**src/rtl/mem_write_monitor.sv**
```systemverilog
// Store-traffic debug monitor: captures windowed core writes into a small FIFO and
// replays each entry through a sequential binary-to-BCD converter for 7-segment display.
//
// state  | meaning
// S_IDLE | nothing shown yet, waiting for the first captured entry
// S_LOAD | pop FIFO head into the shift registers, clear BCD accumulators
// S_CONV | one double-dabble iteration per cycle on address and data
// S_SHOW | converted entry on display, waiting for an advance request
module mem_write_monitor #(
  parameter int unsigned           DATA_WIDTH  = 32,
  parameter int unsigned           CAP_AW      = 10,
  parameter int unsigned           CAP_DW      = 10,
  parameter int unsigned           ADDR_DIGITS = 4,
  parameter int unsigned           DATA_DIGITS = 4,
  parameter int unsigned           DEPTH       = 8,
  parameter logic [DATA_WIDTH-1:0] ADDR_LO     = '0,
  parameter logic [DATA_WIDTH-1:0] ADDR_HI     = DATA_WIDTH'('hFFF),
  parameter int unsigned           HOLD_CYCLES = 50000000
) (
  input  logic                        clk_i,
  input  logic                        reset_n_i,
  input  logic                        mem_write_i,
  input  logic [DATA_WIDTH-1:0]       data_addr_i,
  input  logic [DATA_WIDTH-1:0]       write_data_i,
  input  logic                        mode_i,
  input  logic                        step_i,
  input  logic                        clear_i,
  output logic [4*ADDR_DIGITS-1:0]    disp_addr_o,
  output logic [4*DATA_DIGITS-1:0]    disp_data_o,
  output logic                        disp_valid_o,
  output logic [$clog2(DEPTH):0]      fifo_count_o,
  output logic                        overflow_o
);

  localparam int unsigned CONV_W = (CAP_AW > CAP_DW) ? CAP_AW : CAP_DW;
  localparam int unsigned EW     = CAP_AW + CAP_DW;
  localparam int unsigned PW     = $clog2(DEPTH);
  localparam int unsigned CW     = PW + 1;
  localparam int unsigned IW     = $clog2(CONV_W + 1);
  localparam int unsigned TW     = $clog2(HOLD_CYCLES + 1);
  localparam int unsigned AB     = 4 * ADDR_DIGITS;
  localparam int unsigned DB     = 4 * DATA_DIGITS;
  localparam logic [DATA_WIDTH-1:0] WIN_SPAN = ADDR_HI - ADDR_LO;

  function automatic longint unsigned pow10(input int unsigned n);
    longint unsigned p;
    p = 1;
    for (int unsigned i = 0; i < n; i++) p = p * 10;
    return p;
  endfunction

  if (pow10(ADDR_DIGITS) <= ((64'd1 << CAP_AW) - 64'd1)) begin : g_bad_addr_digits
    $error("ADDR_DIGITS too small for CAP_AW");
  end
  if (pow10(DATA_DIGITS) <= ((64'd1 << CAP_DW) - 64'd1)) begin : g_bad_data_digits
    $error("DATA_DIGITS too small for CAP_DW");
  end
  if (DEPTH < 2 || (DEPTH & (DEPTH - 1)) != 0) begin : g_bad_depth
    $error("DEPTH must be a power of 2 and >= 2");
  end
  if (HOLD_CYCLES < 1) begin : g_bad_hold
    $error("HOLD_CYCLES must be >= 1");
  end

  typedef enum logic [1:0] {S_IDLE, S_LOAD, S_CONV, S_SHOW} state_e;

  state_e              state_q;
  logic [EW-1:0]       fifo_mem [DEPTH];
  logic [PW-1:0]       wr_ptr_q, rd_ptr_q;
  logic [CW-1:0]       count_q;
  logic                overflow_q;
  logic [CONV_W-1:0]   sh_a_q, sh_d_q;
  logic [AB-1:0]       bcd_a_q, bcd_a_adj, bcd_a_d;
  logic [DB-1:0]       bcd_d_q, bcd_d_adj, bcd_d_d;
  logic [IW-1:0]       iter_q;
  logic [TW-1:0]       timer_q;
  logic [AB-1:0]       disp_addr_q;
  logic [DB-1:0]       disp_data_q;
  logic                disp_valid_q;

  logic                in_win, push_req, push_acc, pop, full, advance;
  logic [EW-1:0]       head;
  logic                unused_wdata;

  // Single unsigned compare covers both window bounds without a constant-true check at ADDR_LO=0.
  assign in_win   = (data_addr_i - ADDR_LO) <= WIN_SPAN;
  assign push_req = mem_write_i && in_win && !clear_i;
  assign full     = (count_q == CW'(DEPTH));
  assign pop      = (state_q == S_LOAD) && !clear_i;
  assign push_acc = push_req && (!full || pop);
  assign head     = fifo_mem[rd_ptr_q];
  assign advance  = mode_i ? step_i : (timer_q == TW'(HOLD_CYCLES - 1));
  assign unused_wdata = ^write_data_i[DATA_WIDTH-1:CAP_DW];

  always_ff @(posedge clk_i) begin
    if (push_acc) fifo_mem[wr_ptr_q] <= {data_addr_i[CAP_AW-1:0], write_data_i[CAP_DW-1:0]};
  end

  always_ff @(posedge clk_i or negedge reset_n_i) begin
    if (!reset_n_i) begin
      wr_ptr_q   <= '0;
      rd_ptr_q   <= '0;
      count_q    <= '0;
      overflow_q <= 1'b0;
    end else if (clear_i) begin
      wr_ptr_q   <= '0;
      rd_ptr_q   <= '0;
      count_q    <= '0;
      overflow_q <= 1'b0;
    end else begin
      if (push_acc) wr_ptr_q <= wr_ptr_q + 1'b1;
      if (pop)      rd_ptr_q <= rd_ptr_q + 1'b1;
      case ({push_acc, pop})
        2'b10:   count_q <= count_q + 1'b1;
        2'b01:   count_q <= count_q - 1'b1;
        default: count_q <= count_q;
      endcase
      if (push_req && full && !pop) overflow_q <= 1'b1;
    end
  end

  always_comb begin
    bcd_a_adj = bcd_a_q;
    for (int i = 0; i < int'(ADDR_DIGITS); i++) begin
      if (bcd_a_q[4*i +: 4] >= 4'd5) bcd_a_adj[4*i +: 4] = bcd_a_q[4*i +: 4] + 4'd3;
    end
    bcd_d_adj = bcd_d_q;
    for (int i = 0; i < int'(DATA_DIGITS); i++) begin
      if (bcd_d_q[4*i +: 4] >= 4'd5) bcd_d_adj[4*i +: 4] = bcd_d_q[4*i +: 4] + 4'd3;
    end
    bcd_a_d = {bcd_a_adj[AB-2:0], sh_a_q[CONV_W-1]};
    bcd_d_d = {bcd_d_adj[DB-2:0], sh_d_q[CONV_W-1]};
  end

  always_ff @(posedge clk_i or negedge reset_n_i) begin
    if (!reset_n_i) begin
      state_q      <= S_IDLE;
      sh_a_q       <= '0;
      sh_d_q       <= '0;
      bcd_a_q      <= '0;
      bcd_d_q      <= '0;
      iter_q       <= '0;
      timer_q      <= '0;
      disp_addr_q  <= '0;
      disp_data_q  <= '0;
      disp_valid_q <= 1'b0;
    end else if (clear_i) begin
      state_q      <= S_IDLE;
      sh_a_q       <= '0;
      sh_d_q       <= '0;
      bcd_a_q      <= '0;
      bcd_d_q      <= '0;
      iter_q       <= '0;
      timer_q      <= '0;
      disp_addr_q  <= '0;
      disp_data_q  <= '0;
      disp_valid_q <= 1'b0;
    end else begin
      case (state_q)
        S_IDLE: begin
          timer_q <= '0;
          if (count_q != '0) state_q <= S_LOAD;
        end
        S_LOAD: begin
          sh_a_q  <= CONV_W'(head[EW-1:CAP_DW]);
          sh_d_q  <= CONV_W'(head[CAP_DW-1:0]);
          bcd_a_q <= '0;
          bcd_d_q <= '0;
          iter_q  <= '0;
          state_q <= S_CONV;
        end
        S_CONV: begin
          sh_a_q  <= sh_a_q << 1;
          sh_d_q  <= sh_d_q << 1;
          bcd_a_q <= bcd_a_d;
          bcd_d_q <= bcd_d_d;
          // The last iteration's result goes straight to the display registers.
          if (iter_q == IW'(CONV_W - 1)) begin
            disp_addr_q  <= bcd_a_d;
            disp_data_q  <= bcd_d_d;
            disp_valid_q <= 1'b1;
            timer_q      <= '0;
            state_q      <= S_SHOW;
          end else begin
            iter_q <= iter_q + 1'b1;
          end
        end
        S_SHOW: begin
          if (advance) begin
            timer_q <= '0;
            if (count_q != '0) state_q <= S_LOAD;
          end else if (!mode_i) begin
            timer_q <= timer_q + 1'b1;
          end else begin
            timer_q <= '0;
          end
        end
        default: state_q <= S_IDLE;
      endcase
    end
  end

  assign disp_addr_o  = disp_addr_q;
  assign disp_data_o  = disp_data_q;
  assign disp_valid_o = disp_valid_q;
  assign fifo_count_o = count_q;
  assign overflow_o   = overflow_q;

endmodule

```
**config.mk**
```make
export PLATFORM = ihp-sg13g2
export DESIGN_NAME = mem_write_monitor
export DESIGN_NICKNAME = d
export VERILOG_FILES = /design/src/rtl/mem_write_monitor.sv
export SDC_FILE = /design/constraint.sdc
export NUM_CORES = 1
export LEC_CHECK = 0
export BUFFER_PORTS_ARGS = -buffer_cell sg13g2_buf_4
export CORE_AREA = 35 35 254 343
export CTS_CLUSTER_SIZE = 4
export DETAILED_ROUTE_END_ITERATION = 7
export DIE_AREA = 0 0 289 378
export PLACE_DENSITY_LB_ADDON = 0.08
export RECOVER_POWER = 25
export SLEW_MARGIN = 20
export SYNTH_ARGS = -nofsm -noshare
export SYNTH_HDL_FRONTEND = slang
export SYNTH_SLANG_ARGS = --single-unit
```
**constraint.sdc**
```tcl
create_clock -name clk_i -period 2 [get_ports clk_i]
set_clock_uncertainty 0.1 [all_clocks]
set_input_delay 0.1 -clock clk_i [delete_from_list [all_inputs] [get_ports clk_i]]
set_output_delay 0.1 -clock clk_i [all_outputs]
set_load 0.005 [all_outputs]
```
==> flow_summary.ini, run 1 <==
[outcome]
status = finished with violations
violations = max-fanout violations

[logic_synthesis]
yosys.area.top_type = dfrbpq_1
synth-seq-area-share_pct = 54.9
synthDistinctLibCells = 34
synthCells = 1242
postSynthAreaPerCell_sq_um = 20.7
synth.ff_latch_count = 288
synth_area_sq_um = 25700
yosys-top-cells-area = dfrbpq_1 (55%), mux2_1 (14%), mux4_1 (5.9%)
yosysTopAreaCellShare_pct = 54.9
synth_ff_type = dfrbpq_1
yosysWarnings = 1

[sta]
setup_viol = 0
fin_setup_tns_ns = 0
timing.fmax_mhz = 546
hold_viol = 0
maxSlewHeadroom_pct = 82.7
tightest_slew_ns = 0.434
grt_setup_unrepaired = false
period_needed_ns = 1.83
whs_ns = 0.0464
timing.final.crit_share_pct = 91.6
worst_slack_ns = 0.168
drv_fanout = 1
slew_viol_final = 0

[clock_tree]
cts_buffers = 89
clock_path_buffers = 3
cts_root_buf = buf_16
cts_tree = built
clk_pin_slew_ns = 0.02
clock_latency_ns = 0.32
htreeDepth = 4
cts_sinks = 288

[drt]
routedWlPerCell_microns = 30.2
via_per_inst = 6.02
vias = 9731
wl_microns = 48800
postRouteAntennaNets = 0
drtPass1Iterations = 4
drt_iter0_markers = 392
remaining_drc_errors = 0

[final_layout]
area_delta_synth_final_pct = 27.7
seq_area_sq_um = 14100
fillerInstances = 3608
finish.net_count = 1680
layout_commonest_cell = dfrbpq_1
multiInputGateArea_sq_um = 10300
stdcell_area_sq_um = 32800
drive_above_1_share_pct = 13.0
diodes = 0
stdcell_count = 1616
layout_common_cells = dfrbpq_1 (288), mux2_1 (194), tiehi (160)

[place]
dp.cells = 1494
dp_hpwl_microns = 35500
numPortBuffers = 83
placed_cell_area_sq_um = 28100
dp_slack_ns = 0.0490
routabilityCongestion = 0.514

[setup_path]
cp_max_fo = 8
crit_type = input port to flop
required_ns = 2.09
crit_path_start_kind = input port
arrival_ns = 1.93
crit_path_end_kind = flop

[floorplanning]
fp-row-count = 80
die_w_microns = 289
io-pin-count = 108
num_tap_cells = 0
core_area_sq_um = 66200
start_util_pct = 38.9
dieArea_sq_um = 109000
die_h_microns = 378

[global_routing]
gr-total-overflow = 0
grt.total_usage_pct = 5.90
grt_pass1_wl_microns = 75200
grt_max_degree = 17
grt_antenna_before_repair = 0
grt_pass1_vias = 10500

[min_path]
hp-class = input port to flop

[pwr]
ir_worst_vdd_v = 0.00821
powerDensity_nw_per_um2 = 592
p_leak_nw = 2340

[run]
max_cap_violations = 0
[synthesized netlist by cell type (5+ instances only)]
| cell type | n |
|---|---|
| xor2_1 | 16 |
| a21oi_1 | 54 |
| mux4_1 | 40 |
| nor3_2 | 6 |
| buf_4 | 10 |
| and4_1 | 5 |
| nor3_1 | 27 |
| nor2_1 | 120 |
| mux2_1 | 194 |
| nand4_1 | 9 |
| a221oi_1 | 22 |
| and2_1 | 19 |
| buf_8 | 6 |
| buf_1 | 93 |
| dfrbpq_1 | 288 |
| buf_2 | 17 |
| nand2_1 | 66 |
| nand3_1 | 24 |
| a21o_1 | 10 |
| a22oi_1 | 31 |
| nor2b_1 | 32 |
| o21ai_1 | 71 |
| nand2b_1 | 10 |
| inv_1 | 39 |
| xnor2_1 | 14 |
[through the flow]
stage          utilization [%]  power (W)
4_1_cts                   49.6     0.0196
3_3_place_gp              42.4     0.0100
3_5_place_dp              42.4     0.0100
5_1_grt                   49.6     0.0200
6_report                  49.6     0.0194
2_1_floorplan                -    0.00953
[report_power, final]
| part | switching (W) | total (W) | internal, W |
|---|---|---|---|
| registers | 0.0000902 | 0.00811 | 0.00802 |
| clock network | 0.00243 | 0.00944 | 0.00701 |
| logic | 0.000890 | 0.00189 | 0.000998 |
| total | 0.00341 | 0.0194 | 0.0160 |
[metal layers]
metal | share of wire [%] | GRT usage, % | wire length [microns]
Metal5 | 0 | 0 | 0
Metal4 | 1.0 | 0.139 | 496
Metal3 | 44 | 9.52 | 21700
Metal2 | 55 | 14.5 | 26700
[cells by family after synthesis]
family / synth area share [%]
other: 0.0282
buffers and inverters: 5.16
xor gates and xnor gates: 1.69
DFF: 54.9
AOI/OAI and AO/OA: 7.45
and+or+nand+nor: 11.2
muxes: 19.6
[registers in the layout, indices dropped and copies added (netlist names)]
| name | flops |
|---|---|
| state_q | 2 |
| disp_addr_o | 16 |
| bcd_d_q | 16 |
| iter_q | 4 |
| fifo_mem | 160 |
| sh_a_q | 10 |
| overflow_o | 1 |
| wr_ptr_q | 3 |
| sh_d_q | 10 |
| bcd_a_q | 16 |
| fifo_count_o | 4 |
| disp_data_o | 16 |
| rd_ptr_q | 3 |
| disp_valid_o | 1 |
| timer_q | 26 |
[final cells by class]
cell class / instances / area share, %
flip-flops and latches: 288 / 43.0
multi-input cells: 788 / 31.3
clock buffers: 97 / 13.4
repair buffers: 244 / 8.18
tie cells: 160 / 3.54
inverters: 39 / 0.646
[worst max-delay path, stage by stage]
cell	delay [ns]
dlygate4sd3_1	0.36
buf_4	0.11
inv_1	0.15
nand2_2	0.14
nand3_1	0.14
and3_2	0.23
nand3_1	0.26
buf_2	0.24
mux2_1	0.18
[path summary, 6_finish.rpt]
kind / startpoint / to / slack, ns / cells past startpoint
setup reg to reg: state_q[0] / fifo_mem[5][2] / 0.18 / 7
min in group asynchronous: reset_n_i / timer_q[3] / 0.13 / 2
hold / removal: step_i / state_q[1] / 0.05 / 4
setup / recovery: clear_i / fifo_mem[5][2] / 0.17 / 9
hold reg to reg: disp_addr_o[2] / disp_addr_o[2] / 0.18 / 2
max in group asynchronous: reset_n_i / disp_data_o[13] / 1.13 / 4
[timing repair]
item                                   4_1_cts  5_1_grt
endpoints found under the hold margin      167        0
hold buffers                                22        0
gates resized for setup                      0        0
setup buffers                                0        3
setup endpoints to repair                    0       15
No activity file was read; power rests on OpenSTA's default activity.
==> run 2: changes to the inputs <==
--- a/config.mk
+++ b/config.mk
@@ -6,10 +6,10 @@
 export NUM_CORES = 1
 export LEC_CHECK = 0
 export BUFFER_PORTS_ARGS = -buffer_cell sg13g2_buf_4
-export CORE_AREA = 35 35 254 343
+export CORE_AREA = 35 35 262 356
 export CTS_CLUSTER_SIZE = 4
 export DETAILED_ROUTE_END_ITERATION = 7
-export DIE_AREA = 0 0 289 378
+export DIE_AREA = 0 0 297 391
 export PLACE_DENSITY_LB_ADDON = 0.08
 export RECOVER_POWER = 25
 export SLEW_MARGIN = 20
==> run 2 against run 1 <==
Against the previous run:
- the run still ends with max-fanout violations unresolved
- critical path depth stayed put
- critical endpoint is now fifo_mem[3][8]
- largest power group unchanged
- non-clock buffer count is 2 lower
- die area is 6.3% higher
- fmax is 1.6% lower
- utilization is 4.0 points lower
- sequential power hardly changed
- largest cell class unchanged
- sequential share of layout area hardly changed
- clock power hardly changed
==> flow_summary.ini, run 2 (synthesis results as in run 1) <==
[outcome]
status = finished with violations
violations = max-fanout violations

[drt]
drtPass1Iterations = 4
routedWlPerCell_microns = 30.4
vias = 9656
wl_microns = 49100
postRouteAntennaNets = 0
via_per_inst = 5.98
remaining_drc_errors = 0
drt_iter0_markers = 360

[sta]
timing.fmax_mhz = 537
worst_slack_ns = 0.138
slew_viol_final = 0
grt_setup_unrepaired = false
hold_viol = 0
timing.final.crit_share_pct = 93.1
maxSlewHeadroom_pct = 84.6
period_needed_ns = 1.86
drv_fanout = 1
tightest_slew_ns = 0.386
fin_setup_tns_ns = 0
setup_viol = 0

[floorplanning]
die_h_microns = 391
io-pin-count = 108
start_util_pct = 35.7
dieArea_sq_um = 116000
num_tap_cells = 0
die_w_microns = 297
core_area_sq_um = 71900
fp-row-count = 84

[place]
dp_slack_ns = 0.0637
numPortBuffers = 83
routabilityCongestion = 0.535
placed_cell_area_sq_um = 28000
dp_hpwl_microns = 36400

[pwr]
p_leak_nw = 2680
power_w = 0.0195
comb_power_share_pct = 9.7
powerDensity_nw_per_um2 = 592
internal-power_w = 0.0160
switchingPower_w = 0.00343
swShare_pct = 17.6
p_clk_share_pct = 48.7
power_frac_seq_pct = 41.6
ir_worst_vdd_v = 0.00643

[final_layout]
drive_above_1_share_pct = 11.5
diodes = 0
area_delta_synth_final_pct = 27.7
regMostFlops = fifo_mem
stdcell_area_sq_um = 32800
largestRegisters = fifo_mem (160), timer_q (26)
layout_commonest_cell = dfrbpq_1
finish.net_count = 1678
largest_register_ffs = 160
layout_common_cells = dfrbpq_1 (288), mux2_1 (194), tiehi (160)

[global_routing]
grt.total_usage_pct = 5.56
grt_pass1_vias = 10400
grt_pass1_wl_microns = 75400
gr-total-overflow = 0
grt_max_degree = 17
grt_antenna_before_repair = 0

[clock_tree]
clk_pin_slew_ns = 0.02
htreeDepth = 4
clock_latency_ns = 0.32
cts_resized = 0
cts_root_buf = buf_16
cts_buffers = 89
cts_sinks = 288
clock_path_buffers = 3
cts_tree = built

[setup_path]
crit_family = simple AND/OR/NAND/NOR gates
required_ns = 2.09
cpMaxStageDelayCell = dlygate4sd3_1
crit_type = input port to flop
crit_path_end_kind = flop
cp_slowest_stage_delay_ns = 0.37
crit_buf_inv = 4
arrival_ns = 1.96
cp_cell_sequence = dlygate4sd3_1 -> buf_4 -> inv_1 -> nand2_2 -> nand3_1 -> and3_2 -> nand3_1 -> buf_4 -> mux2_1
crit_path_start_kind = input port
cp_max_fo = 8

[run]
max_cap_violations = 0

[min_path]
hp-class = input port to flop
==> run 2: changes by cell type in the layout (fill, tap and decap cells not counted), sizes merged <==
cell and change:
buf -37, dlygate4sd2 +33, dlygate4sd3 +2
==> run 2: layout make-up <==
type	instances	area [sq um]
multi-input cells	788	10300
tie cells	160	1160
inverters	39	212
flip-flops and latches	288	14100
fillers	4112	39100
repair buffers	242	2690
clock buffers	97	4400
==> run 2: what timing repair did <==
item	in CTS	in global routing
hold endpoints to repair	169	0
hold buffers	24	0
setup buffers	0	4
setup endpoints to repair	0	31
==> run 2: metrics by stage <==
stage | hold slack, ns | util, % | std cells
detailed placement | 0.180 | 39.0 | 1489
floorplan | 0.0970 | - | 1401
CTS | 0.143 | 45.6 | 1610
global route | 0.166 | 45.7 | 1614
finish | 0.171 | 45.7 | 1614
global placement | 0.175 | 39.0 | 1489
==> run 2: worst paths after layout <==
kind                            slack [ns]             from              end  cells after the start
worst max-delay path                  0.14          clear_i   fifo_mem[3][8]                      9
worst min-delay path                  0.17  data_addr_i[25]      wr_ptr_q[0]                      6
worst max register to register        0.17       state_q[0]   fifo_mem[3][8]                      7
worst min register to register        0.18  disp_addr_o[13]  disp_addr_o[13]                      2
max in group asynchronous             0.56        reset_n_i   disp_data_o[6]                      5
min in group asynchronous             0.48        reset_n_i       bcd_a_q[3]                      2
==> run 2: worst reg2reg max path, stage by stage, from the launching register on <==
cell	delay [ns]
dfrbpq_1	0.23
nor2b_1	0.16
nand2_2	0.13
nand3_1	0.16
and3_2	0.23
nand3_1	0.33
buf_4	0.21
mux2_1	0.15
==> run 2: power by group through the flow <==
stage          sequential (W)  combinational [W]  clock, W
6_report              0.00810            0.00189   0.00947
3_5_place_dp          0.00815            0.00189         0
5_1_grt               0.00811            0.00205   0.00986
2_1_floorplan         0.00811            0.00142         0
4_1_cts               0.00810            0.00193   0.00958
3_3_place_gp          0.00815            0.00189         0
==> run 2: per-layer routing <==
layer   up-vias  wire (microns)  GRT usage [%]
Metal5        -               0              0
Metal4        0             482              0
Metal3       54           20600           8.49
Metal2     4367           28000           14.3
Metal1     5235               -              -
==> run 3: changes to the inputs <==
--- a/config.mk
+++ b/config.mk
@@ -6,6 +6,8 @@
 export NUM_CORES = 1
 export LEC_CHECK = 0
 export BUFFER_PORTS_ARGS = -buffer_cell sg13g2_buf_4
+export CELL_PAD_IN_SITES_DETAIL_PLACEMENT = 1
+export CELL_PAD_IN_SITES_GLOBAL_PLACEMENT = 2
 export CORE_AREA = 35 35 262 356
 export CTS_CLUSTER_SIZE = 4
 export DETAILED_ROUTE_END_ITERATION = 7
==> run 3 against run 2 <==
Against the previous run:
- the flow still finishes with violations (max-fanout violations)
- final cell count shrank 0.12%
- sequential share of layout area shrank 0.13 points
- routed wire length grew 3.5%
- combinational power grew 4%
- die area is the same
- sequential power is essentially flat
- clock power is essentially flat
- register-to-register slack gained 0.03 ns
- first-iteration DRC count shrank 26%
- cell area grew 0.30%
- non-clock buffer count shrank 2
- power grew 0.36%
- critical path type unchanged
==> flow_summary.ini, run 3 (synthesis results as in run 1) <==
[global_routing]
grt_use_metal4_pct = 0
grt_antenna_before_repair = 0
gr-usage-metal2_pct = 14.7
grt_pass1_vias = 11100
gr-total-overflow = 0
grt_pass1_wl_microns = 79300
grt_max_degree = 17
grt.total_usage_pct = 5.80
top_usage_layer = Metal2
grtUsagemetal3_pct = 9.00

[drt]
postRouteAntennaNets = 0
via_per_inst = 6.08
wl_microns = 50800
routedWlPerCell_microns = 31.5
vias = 9802
drt_iter0_markers = 268
remaining_drc_errors = 0
drtPass1Iterations = 4

[floorplanning]
die_w_microns = 297
die_h_microns = 391
start_util_pct = 35.7
core_area_sq_um = 71900
num_tap_cells = 0
io-pin-count = 108
fp-row-count = 84
dieArea_sq_um = 116000

[final_layout]
fin_util_pct = 45.8
largest_register_ffs = 160
diodes = 0
layout_commonest_cell = dfrbpq_1
area_delta_synth_final_pct = 28.1
regMostFlops = fifo_mem
largestRegisters = fifo_mem (160), timer_q (26)
layout_common_cells = dfrbpq_1 (288), mux2_1 (194), tiehi (160)
drive_above_1_share_pct = 11.4
finish.net_count = 1676

[setup_path]
cp_slowest_stage_delay_ns = 0.36
crit_type = input port to flop
cp_cell_sequence = dlygate4sd3_1 -> buf_4 -> inv_1 -> nand2_2 -> nand3_1 -> nand3b_1 -> buf_2 -> nor2b_1 -> buf_2 -> mux2_1
cpMostUsedCell = buf_2
arrival_ns = 1.91
required_ns = 2.09
cp_max_fo = 8
r2r_setup_slack_ns = 0.20
crit_path_end_kind = flop
crit_path_start_kind = input port
cpMaxStageDelayCell = dlygate4sd3_1

[pwr]
p_leak_nw = 2570
ir_worst_vdd_v = 0.0133
power_w = 0.0195
powerDensity_nw_per_um2 = 593

[clock_tree]
clock_path_buffers = 3
cts_sinks = 288
postCtsHoldBufs = 24
cts_tree = built
cts_root_buf = buf_16
cts_buffers = 89
clock_latency_ns = 0.31
cts_resized = 0
clk_pin_slew_ns = 0.02
htreeDepth = 4
cts_setup_buffers = 0

[min_path]
hp-class = flop to flop

[sta]
grt_setup_unrepaired = false
slew_viol_final = 0
setup_viol = 0
fin_setup_tns_ns = 0
timing.final.crit_share_pct = 90.8
period_needed_ns = 1.82
maxSlewHeadroom_pct = 77.9
tightest_slew_ns = 0.554
hold_viol = 0
drv_fanout = 1
timing.fmax_mhz = 551

[place]
routabilityCongestion = 0.528
numPortBuffers = 83
dp_hpwl_microns = 37800

[outcome]
violations = max-fanout violations
status = finished with violations

[run]
max_cap_violations = 0
## run 3: changes by cell type in the layout (fill, tap and decap cells not counted)
cell | before | now
buf_1 | 106 | 104
dlygate4sd2_1 | 33 | 35
buf_4 | 50 | 49
buf_8 | 4 | 9
buf_2 | 25 | 18
buf_16 | 97 | 98
## run 3: final timing paths
check | start | to | cells after the start
setup reg to reg | state_q[0] | fifo_mem[0][17] | 8
hold reg to reg | disp_addr_o[14] | disp_addr_o[14] | 2
hold / removal | disp_addr_o[14] | disp_addr_o[14] | 2
setup / recovery | clear_i | fifo_mem[0][17] | 10
max in group asynchronous | reset_n_i | timer_q[10] | 5
min in group asynchronous | reset_n_i | disp_addr_o[10] | 2
## run 3: through the flow
| stage | setup WS (ns) | instances | hold WS [ns] | area (sq um) |
|---|---|---|---|---|
| final | 0.185 | 1612 | 0.173 | 32900 |
| after global routing | 0.00808 | 1612 | 0.202 | 32900 |
| after CTS | 0.134 | 1612 | 0.184 | 33000 |
| after detailed placement | 0.105 | 1491 | 0.179 | 28200 |
| after global placement | 0.128 | 1491 | 0.177 | 28200 |
| after floorplan | 0.531 | 1401 | 0.0970 | 26900 |
## run 3: worst max-delay path: cells and delay by family
kind | cells | cell delay [ns]
simple gates | 4 | 0.65
mux | 1 | 0.19
buf+inv | 5 | 0.96
## run 3: power breakdown
group | internal (W) | switching, W
Combinational | 0.00105 | 0.000908
Clock | 0.00701 | 0.00244
Sequential | 0.00802 | 0.0000992
Total | 0.0161 | 0.00345
## run 3: area by class of cell
cell class | count | area (sq um)
Fill cell | 4486 | 39000
Tie cell | 160 | 1160
Inverter | 39 | 212
Sequential cell | 288 | 14100
Clock buffer | 97 | 4400
Timing Repair Buffer | 240 | 2790
Multi-Input combinational cell | 788 | 10300
## run 3: layer usage
layer	vias up	wire [microns]
Metal1	5226	-
Metal2	4543	28800
Metal3	29	21800
Metal4	4	212
Metal5	-	13
